**config.mk**
```make
export PLATFORM = ihp-sg13g2
export DESIGN_NAME = instr_fetch_unit
export DESIGN_NICKNAME = d
export VERILOG_FILES = /design/src/rtl/cpu_pkg.sv /design/src/rtl/fetch_watchdog.sv /design/src/rtl/instr_fetch_unit.sv
export SDC_FILE = /design/constraint.sdc
export NUM_CORES = 1
export LEC_CHECK = 0
export ABC_AREA = 1
export BUFFER_PORTS_ARGS = -buffer_cell sg13g2_buf_2
export CAP_MARGIN = 20
export CORE_UTILIZATION = 45
export DETAILED_ROUTE_END_ITERATION = 8
export PLACE_DENSITY = 0.77
export SETUP_SLACK_MARGIN = 0.4
export SLEW_MARGIN = 15
export SYNTH_ARGS = -nofsm -noshare
export SYNTH_HDL_FRONTEND = slang
export SYNTH_SLANG_ARGS = --single-unit
```
**constraint.sdc**
```tcl
create_clock -name clk_i -period 1 [get_ports clk_i]
set_input_delay 0.1 -clock clk_i [delete_from_list [all_inputs] [get_ports clk_i]]
set_output_delay 0.1 -clock clk_i [all_outputs]
set_load 0.03 [all_outputs]
```
**src/rtl/cpu_pkg.sv**
```systemverilog
// Shared definitions for the fetch stage.
//   fetch_state_e : fetch FSM state encoding
//   FLT_*         : fault_code_o values
//   *_MSB/*_LSB   : instruction-register field bit positions
//   is_aligned()  : word-alignment test on a PC
package cpu_pkg;

    typedef enum logic [2:0] {
        StIdle,
        StBusy,
        StHold,
        StDrain,
        StFault
    } fetch_state_e;

    localparam logic [1:0] FLT_NONE     = 2'b00;
    localparam logic [1:0] FLT_MISALIGN = 2'b01;
    localparam logic [1:0] FLT_TIMEOUT  = 2'b10;

    localparam int unsigned OPCODE_MSB = 31;
    localparam int unsigned OPCODE_LSB = 26;
    localparam int unsigned RS_MSB     = 25;
    localparam int unsigned RS_LSB     = 21;
    localparam int unsigned RT_MSB     = 20;
    localparam int unsigned RT_LSB     = 16;
    localparam int unsigned RD_MSB     = 15;
    localparam int unsigned RD_LSB     = 11;
    localparam int unsigned SHAMT_MSB  = 10;
    localparam int unsigned SHAMT_LSB  = 6;
    localparam int unsigned FUNCT_MSB  = 5;
    localparam int unsigned FUNCT_LSB  = 0;
    localparam int unsigned IMM_MSB    = 15;
    localparam int unsigned TARGET_MSB = 25;

    function automatic logic is_aligned(input logic [1:0] pc_lsbs);
        return pc_lsbs == 2'b00;
    endfunction

endpackage

```
**src/rtl/fetch_watchdog.sv**
```systemverilog
// Memory-response watchdog for the fetch stage.
//   clk_i    : clock
//   rst_n    : asynchronous active-low reset
//   clr_i    : clear the count to zero (has priority over en_i)
//   en_i     : count one waiting cycle
//   expire_o : count has reached Timeout-1
module fetch_watchdog #(
    parameter int unsigned Timeout = 16
) (
    input  logic clk_i,
    input  logic rst_n,
    input  logic clr_i,
    input  logic en_i,
    output logic expire_o
);

    localparam int unsigned CntW = (Timeout > 2) ? $clog2(Timeout) : 1;
    localparam logic [CntW-1:0] CntMax = CntW'(Timeout - 1);

    logic [CntW-1:0] count_q, count_d;

    assign expire_o = (count_q == CntMax);

    // Saturates so it can never wrap back below the expiry value.
    always_comb begin
        count_d = count_q;
        if (clr_i) begin
            count_d = '0;
        end else if (en_i && !expire_o) begin
            count_d = count_q + 1'b1;
        end
    end

    always_ff @(posedge clk_i or negedge rst_n) begin
        if (!rst_n) begin
            count_q <= '0;
        end else begin
            count_q <= count_d;
        end
    end

endmodule

```
**src/rtl/instr_fetch_unit.sv**
```systemverilog
// Instruction fetch stage: issues one memory read per PC, captures the word in the
// instruction register and hands it to decode over valid/ready.
//   clk_i, rst_n               : clock, asynchronous active-low reset
//   fetch_en_i, pc_i           : fetch permission and current PC
//   pc_adv_o                   : one-cycle pulse when an instruction is captured
//   flush_i                    : discard held or in-flight instruction
//   mem_req_o/mem_addr_o       : memory read request and address
//   mem_ack_i/mem_rdata_i      : memory response
//   instr_valid_o/instr_ready_i: decode handshake
//   instr_o, instr_pc_o        : IR and the address it came from
//   opcode_o..target_o         : combinational IR fields
//   fault_o, fault_code_o      : sticky fault flag and cause
module instr_fetch_unit
    import cpu_pkg::*;
#(
    parameter int unsigned ADDR_W  = 32,
    parameter int unsigned DATA_W  = 32,
    parameter int unsigned TIMEOUT = 16
) (
    input  logic              clk_i,
    input  logic              rst_n,
    input  logic              fetch_en_i,
    input  logic [ADDR_W-1:0] pc_i,
    output logic              pc_adv_o,
    input  logic              flush_i,
    output logic              mem_req_o,
    output logic [ADDR_W-1:0] mem_addr_o,
    input  logic              mem_ack_i,
    input  logic [DATA_W-1:0] mem_rdata_i,
    output logic              instr_valid_o,
    input  logic              instr_ready_i,
    output logic [DATA_W-1:0] instr_o,
    output logic [ADDR_W-1:0] instr_pc_o,
    output logic [5:0]        opcode_o,
    output logic [4:0]        rs_o,
    output logic [4:0]        rt_o,
    output logic [4:0]        rd_o,
    output logic [4:0]        shamt_o,
    output logic [5:0]        funct_o,
    output logic [15:0]       imm16_o,
    output logic [25:0]       target_o,
    output logic              fault_o,
    output logic [1:0]        fault_code_o
);

    fetch_state_e      state_q;
    logic              mem_req_q;
    logic [ADDR_W-1:0] mem_addr_q;
    logic              pc_adv_q;
    logic              instr_valid_q;
    logic [DATA_W-1:0] ir_q;
    logic [ADDR_W-1:0] instr_pc_q;
    logic              fault_q;
    logic [1:0]        fault_code_q;

    logic waiting;
    logic wd_expire;
    logic start_ok;
    logic start_bad;

    // The timer keeps running across BUSY->DRAIN: it is the same outstanding request.
    assign waiting   = (state_q == StBusy) || (state_q == StDrain);
    assign start_ok  = fetch_en_i && is_aligned(pc_i[1:0]);
    assign start_bad = fetch_en_i && !is_aligned(pc_i[1:0]);

    fetch_watchdog #(
        .Timeout (TIMEOUT)
    ) u_watchdog (
        .clk_i    (clk_i),
        .rst_n    (rst_n),
        .clr_i    (!waiting || mem_ack_i),
        .en_i     (waiting && !mem_ack_i),
        .expire_o (wd_expire)
    );

    always_ff @(posedge clk_i or negedge rst_n) begin
        if (!rst_n) begin
            state_q       <= StIdle;
            mem_req_q     <= 1'b0;
            mem_addr_q    <= '0;
            pc_adv_q      <= 1'b0;
            instr_valid_q <= 1'b0;
            ir_q          <= '0;
            instr_pc_q    <= '0;
            fault_q       <= 1'b0;
            fault_code_q  <= FLT_NONE;
        end else begin
            pc_adv_q <= 1'b0;
            unique case (state_q)
                StIdle: begin
                    if (start_bad) begin
                        fault_q      <= 1'b1;
                        fault_code_q <= FLT_MISALIGN;
                        state_q      <= StFault;
                    end else if (start_ok) begin
                        mem_addr_q <= pc_i;
                        mem_req_q  <= 1'b1;
                        state_q    <= StBusy;
                    end
                end
                StBusy: begin
                    if (mem_ack_i) begin
                        mem_req_q <= 1'b0;
                        if (flush_i) begin
                            state_q <= StIdle;
                        end else begin
                            ir_q          <= mem_rdata_i;
                            instr_pc_q    <= mem_addr_q;
                            pc_adv_q      <= 1'b1;
                            instr_valid_q <= 1'b1;
                            state_q       <= StHold;
                        end
                    end else if (wd_expire) begin
                        mem_req_q    <= 1'b0;
                        fault_q      <= 1'b1;
                        fault_code_q <= FLT_TIMEOUT;
                        state_q      <= StFault;
                    end else if (flush_i) begin
                        // Request cannot be withdrawn; wait for the ack and drop it.
                        state_q <= StDrain;
                    end
                end
                StHold: begin
                    if (flush_i) begin
                        instr_valid_q <= 1'b0;
                        state_q       <= StIdle;
                    end else if (instr_ready_i) begin
                        instr_valid_q <= 1'b0;
                        if (start_bad) begin
                            fault_q      <= 1'b1;
                            fault_code_q <= FLT_MISALIGN;
                            state_q      <= StFault;
                        end else if (start_ok) begin
                            mem_addr_q <= pc_i;
                            mem_req_q  <= 1'b1;
                            state_q    <= StBusy;
                        end else begin
                            state_q <= StIdle;
                        end
                    end
                end
                StDrain: begin
                    if (mem_ack_i) begin
                        mem_req_q <= 1'b0;
                        state_q   <= StIdle;
                    end else if (wd_expire) begin
                        mem_req_q    <= 1'b0;
                        fault_q      <= 1'b1;
                        fault_code_q <= FLT_TIMEOUT;
                        state_q      <= StFault;
                    end
                end
                StFault: begin
                    mem_req_q     <= 1'b0;
                    instr_valid_q <= 1'b0;
                end
                default: begin
                    state_q <= StIdle;
                end
            endcase
        end
    end

    assign mem_req_o     = mem_req_q;
    assign mem_addr_o    = mem_addr_q;
    assign pc_adv_o      = pc_adv_q;
    assign instr_valid_o = instr_valid_q;
    assign instr_o       = ir_q;
    assign instr_pc_o    = instr_pc_q;
    assign fault_o       = fault_q;
    assign fault_code_o  = fault_code_q;

    assign opcode_o = ir_q[OPCODE_MSB:OPCODE_LSB];
    assign rs_o     = ir_q[RS_MSB:RS_LSB];
    assign rt_o     = ir_q[RT_MSB:RT_LSB];
    assign rd_o     = ir_q[RD_MSB:RD_LSB];
    assign shamt_o  = ir_q[SHAMT_MSB:SHAMT_LSB];
    assign funct_o  = ir_q[FUNCT_MSB:FUNCT_LSB];
    assign imm16_o  = ir_q[IMM_MSB:0];
    assign target_o = ir_q[TARGET_MSB:0];

endmodule

```
==> impl_results.md, run 1 <==
* Outcome: finished, violations left
* Failing checks: fanout limit, setup timing
* Clk Latency, worst-skew pair at 300 ps
* Worst Path Max Fanout at 7
* Tcrit/Tclk final at 109%
* Fin Hold WS at 24.5 ps
* Worst path required time at 1140 ps
* Inserted Clock Buffers at 17
* Mean Syn Cell Area at 19.4 sq um
* Sequential fraction of design power at 56.9%
* Clk root buf: buf_8
* Via-per-instance ratio at 6.03
* IO buf count at 245
* Minimum clock period at 1090 ps
* Pleak at 435 nW
* DR iter-0 viols at 543
* Core footprint at 19700 sq um
* Max-fanout violation count at 1
* NetSw at 0.00163 W
* Power Density at 583 nW/um^2
* Synthesized net count at 536
* Clock share of power at 38.8%
* TAP cells at 0
* Post-DP HPWL at 16200 microns
* Sequential element share of the synthesized area at 59.1%
* Antenna Nets Post-Route at 0
* Final worst setup slack at -90.4 ps
* Synth warnings at 1
* Post-Route WL at 35500 microns
* P_int at 0.00861 W
* CTS sink count at 109
* Final hold viol count at 0
* DP Cell Count at 671
* RSZ-0062 raised after global routing: yes
* Grt total ovfl at 0
* Area delta synth->final at 94.5%
* TritonCTS clock tree: built
* H-tree Lvls at 4
* Slew HR at 88.8%
* RD Place Congestion at 0.569
* 1st-pass router iterations at 4
* DR WL/cell at 39.5 microns
* Peak VDD IR at 10300 uV
* Non-filler instance count after layout at 898
* Crit start category: flop
* Worst Setup End Kind: flop
* Worst Max-Slew Pin Slew at 281 ps
* Initial antenna violation count at 0
* DR vias at 5417
* Largest net degree at the start of global routing at 17
* Hold Crit Class: in -> reg
* I/O pins at 246
* Die Width at 177 microns
* Die height at 177 microns
* Critical path arrival at 1230 ps
* Synth Instances at 466
* Max clock buf depth at 2
* Library cells used by synthesis at 24
* Filler Cell Count at 441
* Combinational share of power at 4.3%
* Nets@finish at 955
* F_max at 917 MHz
* Clk pin slew, worst setup/hold paths at 30 ps
* Max-Cap Viols at 0
* Tot GR Track Use at 13.4%
* Layout cell share with drive strength beyond 1 at 56.1%
* Row count at 37
* Worst Skew at 3.89 ps
* Die Area at 31200 sq um
* Post-Synthesis Cell Area at 9030 sq um
* Number of global-route vias before repair at 4997
* Global-route wire length before repair at 44800 microns
* Setup CP Type: reg -> reg
* Starting Density at 45.8%
* Sw Share at 15.9%
* Max Slew Vio Count at 0
* # diodes at 0
* DRC Markers at 0
* Synth Register Bits at 109
* Number of endpoints failing setup at the final stage at 86
==> timing repair <==
| item | in CTS | in global routing |
|---|---|---|
| gates resized for setup | 523 | 43 |
| pin swaps | 14 | 15 |
| setup buffers | 89 | 45 |
| hold buffers | 61 | 0 |
| hold endpoints to repair | 61 | 0 |
| setup endpoints to repair | 285 | 285 |
==> registers in the layout, indices dropped and copies added, names as in the netlist <==
name,cells
fault_code_o,2
fault_o,1
instr_o,32
instr_pc_o,32
instr_valid_o,1
mem_addr_o,32
mem_req_o,1
pc_adv_o,1
state_q,3
u_watchdog.count_q,4
==> worst max-delay path: stages (launching register included) <==
cell      delay, ps
dfrbpq_2        200
buf_8            80
nor2_2           90
nand2_2         110
buf_8           100
buf_16           90
buf_16           80
o21ai_1         170
==> stage by stage <==
stage / instance area (sq um) / util, % / TNS (ps) / setup slack, ps / power [W]
floorplan: 9200 / - / 0 / 107 / 0.00590
global placement: 10800 / 54.9 / 0 / 27.8 / 0.00608
finish: 17600 / 89.0 / -2130 / -90.4 / 0.0102
CTS: 16800 / 85.0 / 0 / 32.4 / 0.0101
global route: 17600 / 89.0 / -7140 / -147 / 0.0104
detailed placement: 10800 / 54.9 / -538 / -38.1 / 0.00609
==> worst paths after layout <==
| kind | cells past startpoint | to | startpoint | slack, ps |
|---|---|---|---|---|
| min in group asynchronous | 1 | mem_addr_o[30]$_DFFE_PN0P_ | rst_n | 80 |
| worst max register to register | 7 | instr_pc_o[5]$_DFFE_PN0P_ | state_q[2]$_DFFE_PN0P_ | -90 |
| worst min-delay path | 2 | instr_o[30]$_DFFE_PN0P_ | mem_rdata_i[30] | 20 |
| max in group asynchronous | 3 | instr_o[11]$_DFFE_PN0P_ | rst_n | 500 |
| worst max-delay path | 7 | instr_pc_o[5]$_DFFE_PN0P_ | state_q[2]$_DFFE_PN0P_ | -90 |
| worst min register to register | 2 | instr_pc_o[12]$_DFFE_PN0P_ | instr_pc_o[12]$_DFFE_PN0P_ | 330 |
==> power groups by stage <==
| stage | combinational (W) | sequential [W] | clock (W) |
|---|---|---|---|
| global route | 0.000460 | 0.00583 | 0.00416 |
| global placement | 0.000223 | 0.00586 | 0 |
| detailed placement | 0.000227 | 0.00586 | 0 |
| floorplan | 0.0000257 | 0.00587 | 0 |
| finish | 0.000440 | 0.00583 | 0.00397 |
| CTS | 0.000398 | 0.00583 | 0.00387 |
==> placed cells by master, fill, tap and decap left out, drive strengths merged <==
master / n
a21o: 1
mux2: 45
a21oi: 23
buf: 458
nor3: 4
dfrbpq: 109
dlygate4sd3: 61
nor2b: 1
a22oi: 1
o21ai: 36
nand2b: 3
nand4: 1
xnor2: 1
nand2: 60
nor2: 31
inv: 56
nand3: 7
==> layout make-up <==
class / count / area [sq um] / share of cell area [%]
inverter: 53 / 327 / 1.86
clock inverter: 3 / 16.3 / 0.0930
timing repair buffer: 490 / 8330 / 47.4
clock buffer: 29 / 836 / 4.76
sequential: 109 / 5530 / 31.5
multi-input combinational: 214 / 2530 / 14.4
==> layer usage <==
metal,vias up,GRT usage [%],wire (microns)
Metal2,2736,38.8,20200
Metal4,0,1.00,2530
Metal5,-,0,0
Metal1,2353,-,-
Metal3,328,16.7,12800
==> cells in the mapped netlist (all sizes together) <==
| master | n | area (sq um) |
|---|---|---|
| xnor2 | 1 | 14.5 |
| buf | 90 | 963 |
| nand3 | 7 | 63.5 |
| nand2 | 60 | 501 |
| nor3 | 4 | 36.3 |
| mux2 | 45 | 816 |
| o21ai | 36 | 327 |
| nor2 | 31 | 305 |
| a21oi | 23 | 296 |
| nand4 | 1 | 10.9 |
| inv | 53 | 298 |
| dfrbpq | 109 | 5340 |
| a22oi | 1 | 10.8 |
| a21o | 1 | 12.7 |
| nand2b | 3 | 27.2 |
| nor2b | 1 | 12.7 |
==> cells by family (layout without fill, tap and decap cells) <==
group                  Yosys count  count (layout)  share of synthesized area (%)
AO/OA/AOI/OAI                   61              61                           7.15
XOR/XNOR                         1               1                          0.161
multiplexers                    45              45                           9.04
AND/OR/NAND/NOR                107             107                           10.6
flip-flops                     109             109                           59.1
buffers and inverters          143             575                           14.0
(Power assumes the default switching activity.)
==> run 2, diff against run 1 <==
--- a/config.mk
+++ b/config.mk
@@ -6,11 +6,10 @@
 export NUM_CORES = 1
 export LEC_CHECK = 0
 export ABC_AREA = 1
-export BUFFER_PORTS_ARGS = -buffer_cell sg13g2_buf_2
 export CAP_MARGIN = 20
 export CORE_UTILIZATION = 45
 export DETAILED_ROUTE_END_ITERATION = 8
-export PLACE_DENSITY = 0.77
+export DONT_BUFFER_PORTS = 1
 export SETUP_SLACK_MARGIN = 0.4
 export SLEW_MARGIN = 15
 export SYNTH_ARGS = -nofsm -noshare
==> run 2 against run 1 <==
Compared with the run above:
- the flow finishes with violations (hold timing, fanout limit, setup timing)
- register-to-register slack improved by 30 ps
- design area decreased by 25%
- sequential power barely moved
- sequential share of layout area is 11 points higher
- highest routed layer unchanged
- setup slack improved by 28 ps
- sequential cell count did not move
==> impl_results.md, run 2 (same netlist as run 1, synthesis figures left out) <==
* CTS sink count at 109
* Worst r2r dst: mem_addr_o[13]$_DFFE_PN0P_
* Post-Place Cell Area at 8810 sq um
* DR iter-0 viols at 270
* Critical path arrival at 1240 ps
* Clk Latency, worst-skew pair at 300 ps
* Crit start category: flop
* Max-fanout violation count at 1
* Fin Hold WS at -98.6 ps
* Hold Crit Class: in -> async
* Slew HR at 93.1%
* Row count at 37
* Clk pin slew, worst setup/hold paths at 30 ps
* R2R Setup Slk at -60 ps
* Starting Density at 45.8%
* Power Density at 755 nW/um^2
* Post-Route WL at 20900 microns
* Setup crit start: state_q[0]$_DFFE_PN0P_
* DRC Markers at 0
* Post-DP HPWL at 12100 microns
* Core footprint at 19700 sq um
* Peak VDD IR at 7150 uV
* Die Width at 177 microns
* Tot GR Track Use at 8.38%
* Placement Setup Slack at -33.1 ps
* Most frequent cells in the layout: dfrbpq_2, buf_1, dlygate4sd3_1, inv_1, buf_16
* Pleak at 584 nW
* Failing checks: hold timing, fanout limit, setup timing
* Minimum clock period at 1060 ps
* IO buf count at 0
* Final worst setup slack at -61.9 ps
* Worst Max-Slew Pin Slew at 173 ps
* Clk root buf: buf_8
* Max clock buf depth at 2
* CP Capture Point: mem_addr_o[13]$_DFFE_PN0P_
* # diodes at 0
* Tcrit/Tclk final at 106%
* CTS Hold Bufs at 62
* Worst Path Max Fanout at 5
* Reg2reg path depth at 10
* RD Place Congestion at 0.564
* Largest net degree at the start of global routing at 110
* Via-per-instance ratio at 5.84
* Setup tns final at -741 ps
* Area delta synth->final at 44.9%
* Nets@finish at 661
* TritonCTS clock tree: built
* Outcome: finished, violations left
* DR vias at 3530
* Overall power at 0.00989 W
* Worst Setup End Kind: flop
* Global-route wire length before repair at 28700 microns
* Post-route cell area at 13100 sq um
* Worst Skew at 10.0 ps
* Setup CP Type: reg -> reg
* Worst path required time at 1170 ps
* TAP cells at 0
* RSZ-0062 raised after global routing: yes
* Grt total ovfl at 0
* Die Area at 31200 sq um
* Filler Cell Count at 807
* Number of global-route vias before repair at 3658
* Initial antenna violation count at 0
* Reg2reg start: state_q[0]$_DFFE_PN0P_
* Final hold viol count at 109
* Number of endpoints failing setup at the final stage at 28
* Max-Cap Viols at 0
* H-tree Lvls at 4
* F_max at 942 MHz
* Die height at 177 microns
* Inserted Clock Buffers at 17
* Antenna Nets Post-Route at 0
* DR WL/cell at 34.5 microns
* Layout cell share with drive strength beyond 1 at 47.2%
* Commonest non-fill, non-tap cell in the layout: dfrbpq_2
* Max Slew Vio Count at 0
* I/O pins at 246
* 1st-pass router iterations at 4
[run 2: changes by cell type in the layout (fill, tap and decap cells not counted), moves of 2 or more]
cell      change
buf_1        -79
buf_16        +8
buf_2        -70
buf_8       -154
dfrbpq_1      +2
dfrbpq_2      -2
[run 2: worst max-delay path, stage by stage, from the launching register on]
cell      delay, ps
dfrbpq_2        200
nor2_2          100
nand2_2          90
nor2b_2          80
inv_2            50
nand2_2          70
buf_2           100
buf_8            80
buf_16           70
nor2_2           30
a21oi_2          60
[run 2: per-stage QoR]
stage / util (%) / instances / hold slack, ps
floorplan: - / 466 / 197
global placement: 44.6 / 447 / 210
detailed placement: 44.6 / 447 / 212
CTS: 61.3 / 581 / -88.4
global route: 66.3 / 604 / -128
finish: 66.3 / 604 / -98.6
[run 2: timing repair]
| action | CTS | global route |
|---|---|---|
| setup buffers | 40 | 23 |
| endpoints found under the hold margin | 108 | 76 |
| setup endpoints to repair | 285 | 285 |
| resized for setup | 215 | 75 |
| pin swaps | 9 | 7 |
[run 2: worst min-delay path by stage]
stage             start                          end  slack, ps
2_1_floorplan     rst_n  fault_code_o[0]$_DFFE_PN0P_        200
3_3_place_gp   pc_i[13]   mem_addr_o[13]$_DFFE_PN0P_        210
3_5_place_dp   pc_i[13]   mem_addr_o[13]$_DFFE_PN0P_        210
4_1_cts           rst_n    mem_addr_o[4]$_DFFE_PN0P_        -90
5_1_grt           rst_n    mem_addr_o[4]$_DFFE_PN0P_       -130
6_report          rst_n    mem_addr_o[4]$_DFFE_PN0P_       -100
[run 2: layout make-up]
type / instances / area, sq um / area share [%]
clock buffers: 29 / 836 / 6.39
clock inverters: 3 / 16.3 / 0.125
inverters: 53 / 314 / 2.40
multi-input cells: 214 / 2530 / 19.4
flip-flops and latches: 109 / 5520 / 42.2
repair buffers: 196 / 3860 / 29.5
[run 2: report_power, final]
group	internal [W]	total (W)	switching (W)
logic	0.000143	0.000194	0.0000510
registers	0.00583	0.00584	0.0000197
clock network	0.00254	0.00385	0.00131
total	0.00851	0.00989	0.00138
[run 2: per-layer routing]
metal   routed length [microns]  vias to the layer above  track usage, %  part of all wire [%]
Metal1                        -                     1762               -                     -
Metal2                    11800                     1687            21.6                    57
Metal3                     8590                       81            12.7                    41
Metal4                      433                        0           0.174                   2.1
Metal5                        0                        -               0                     0
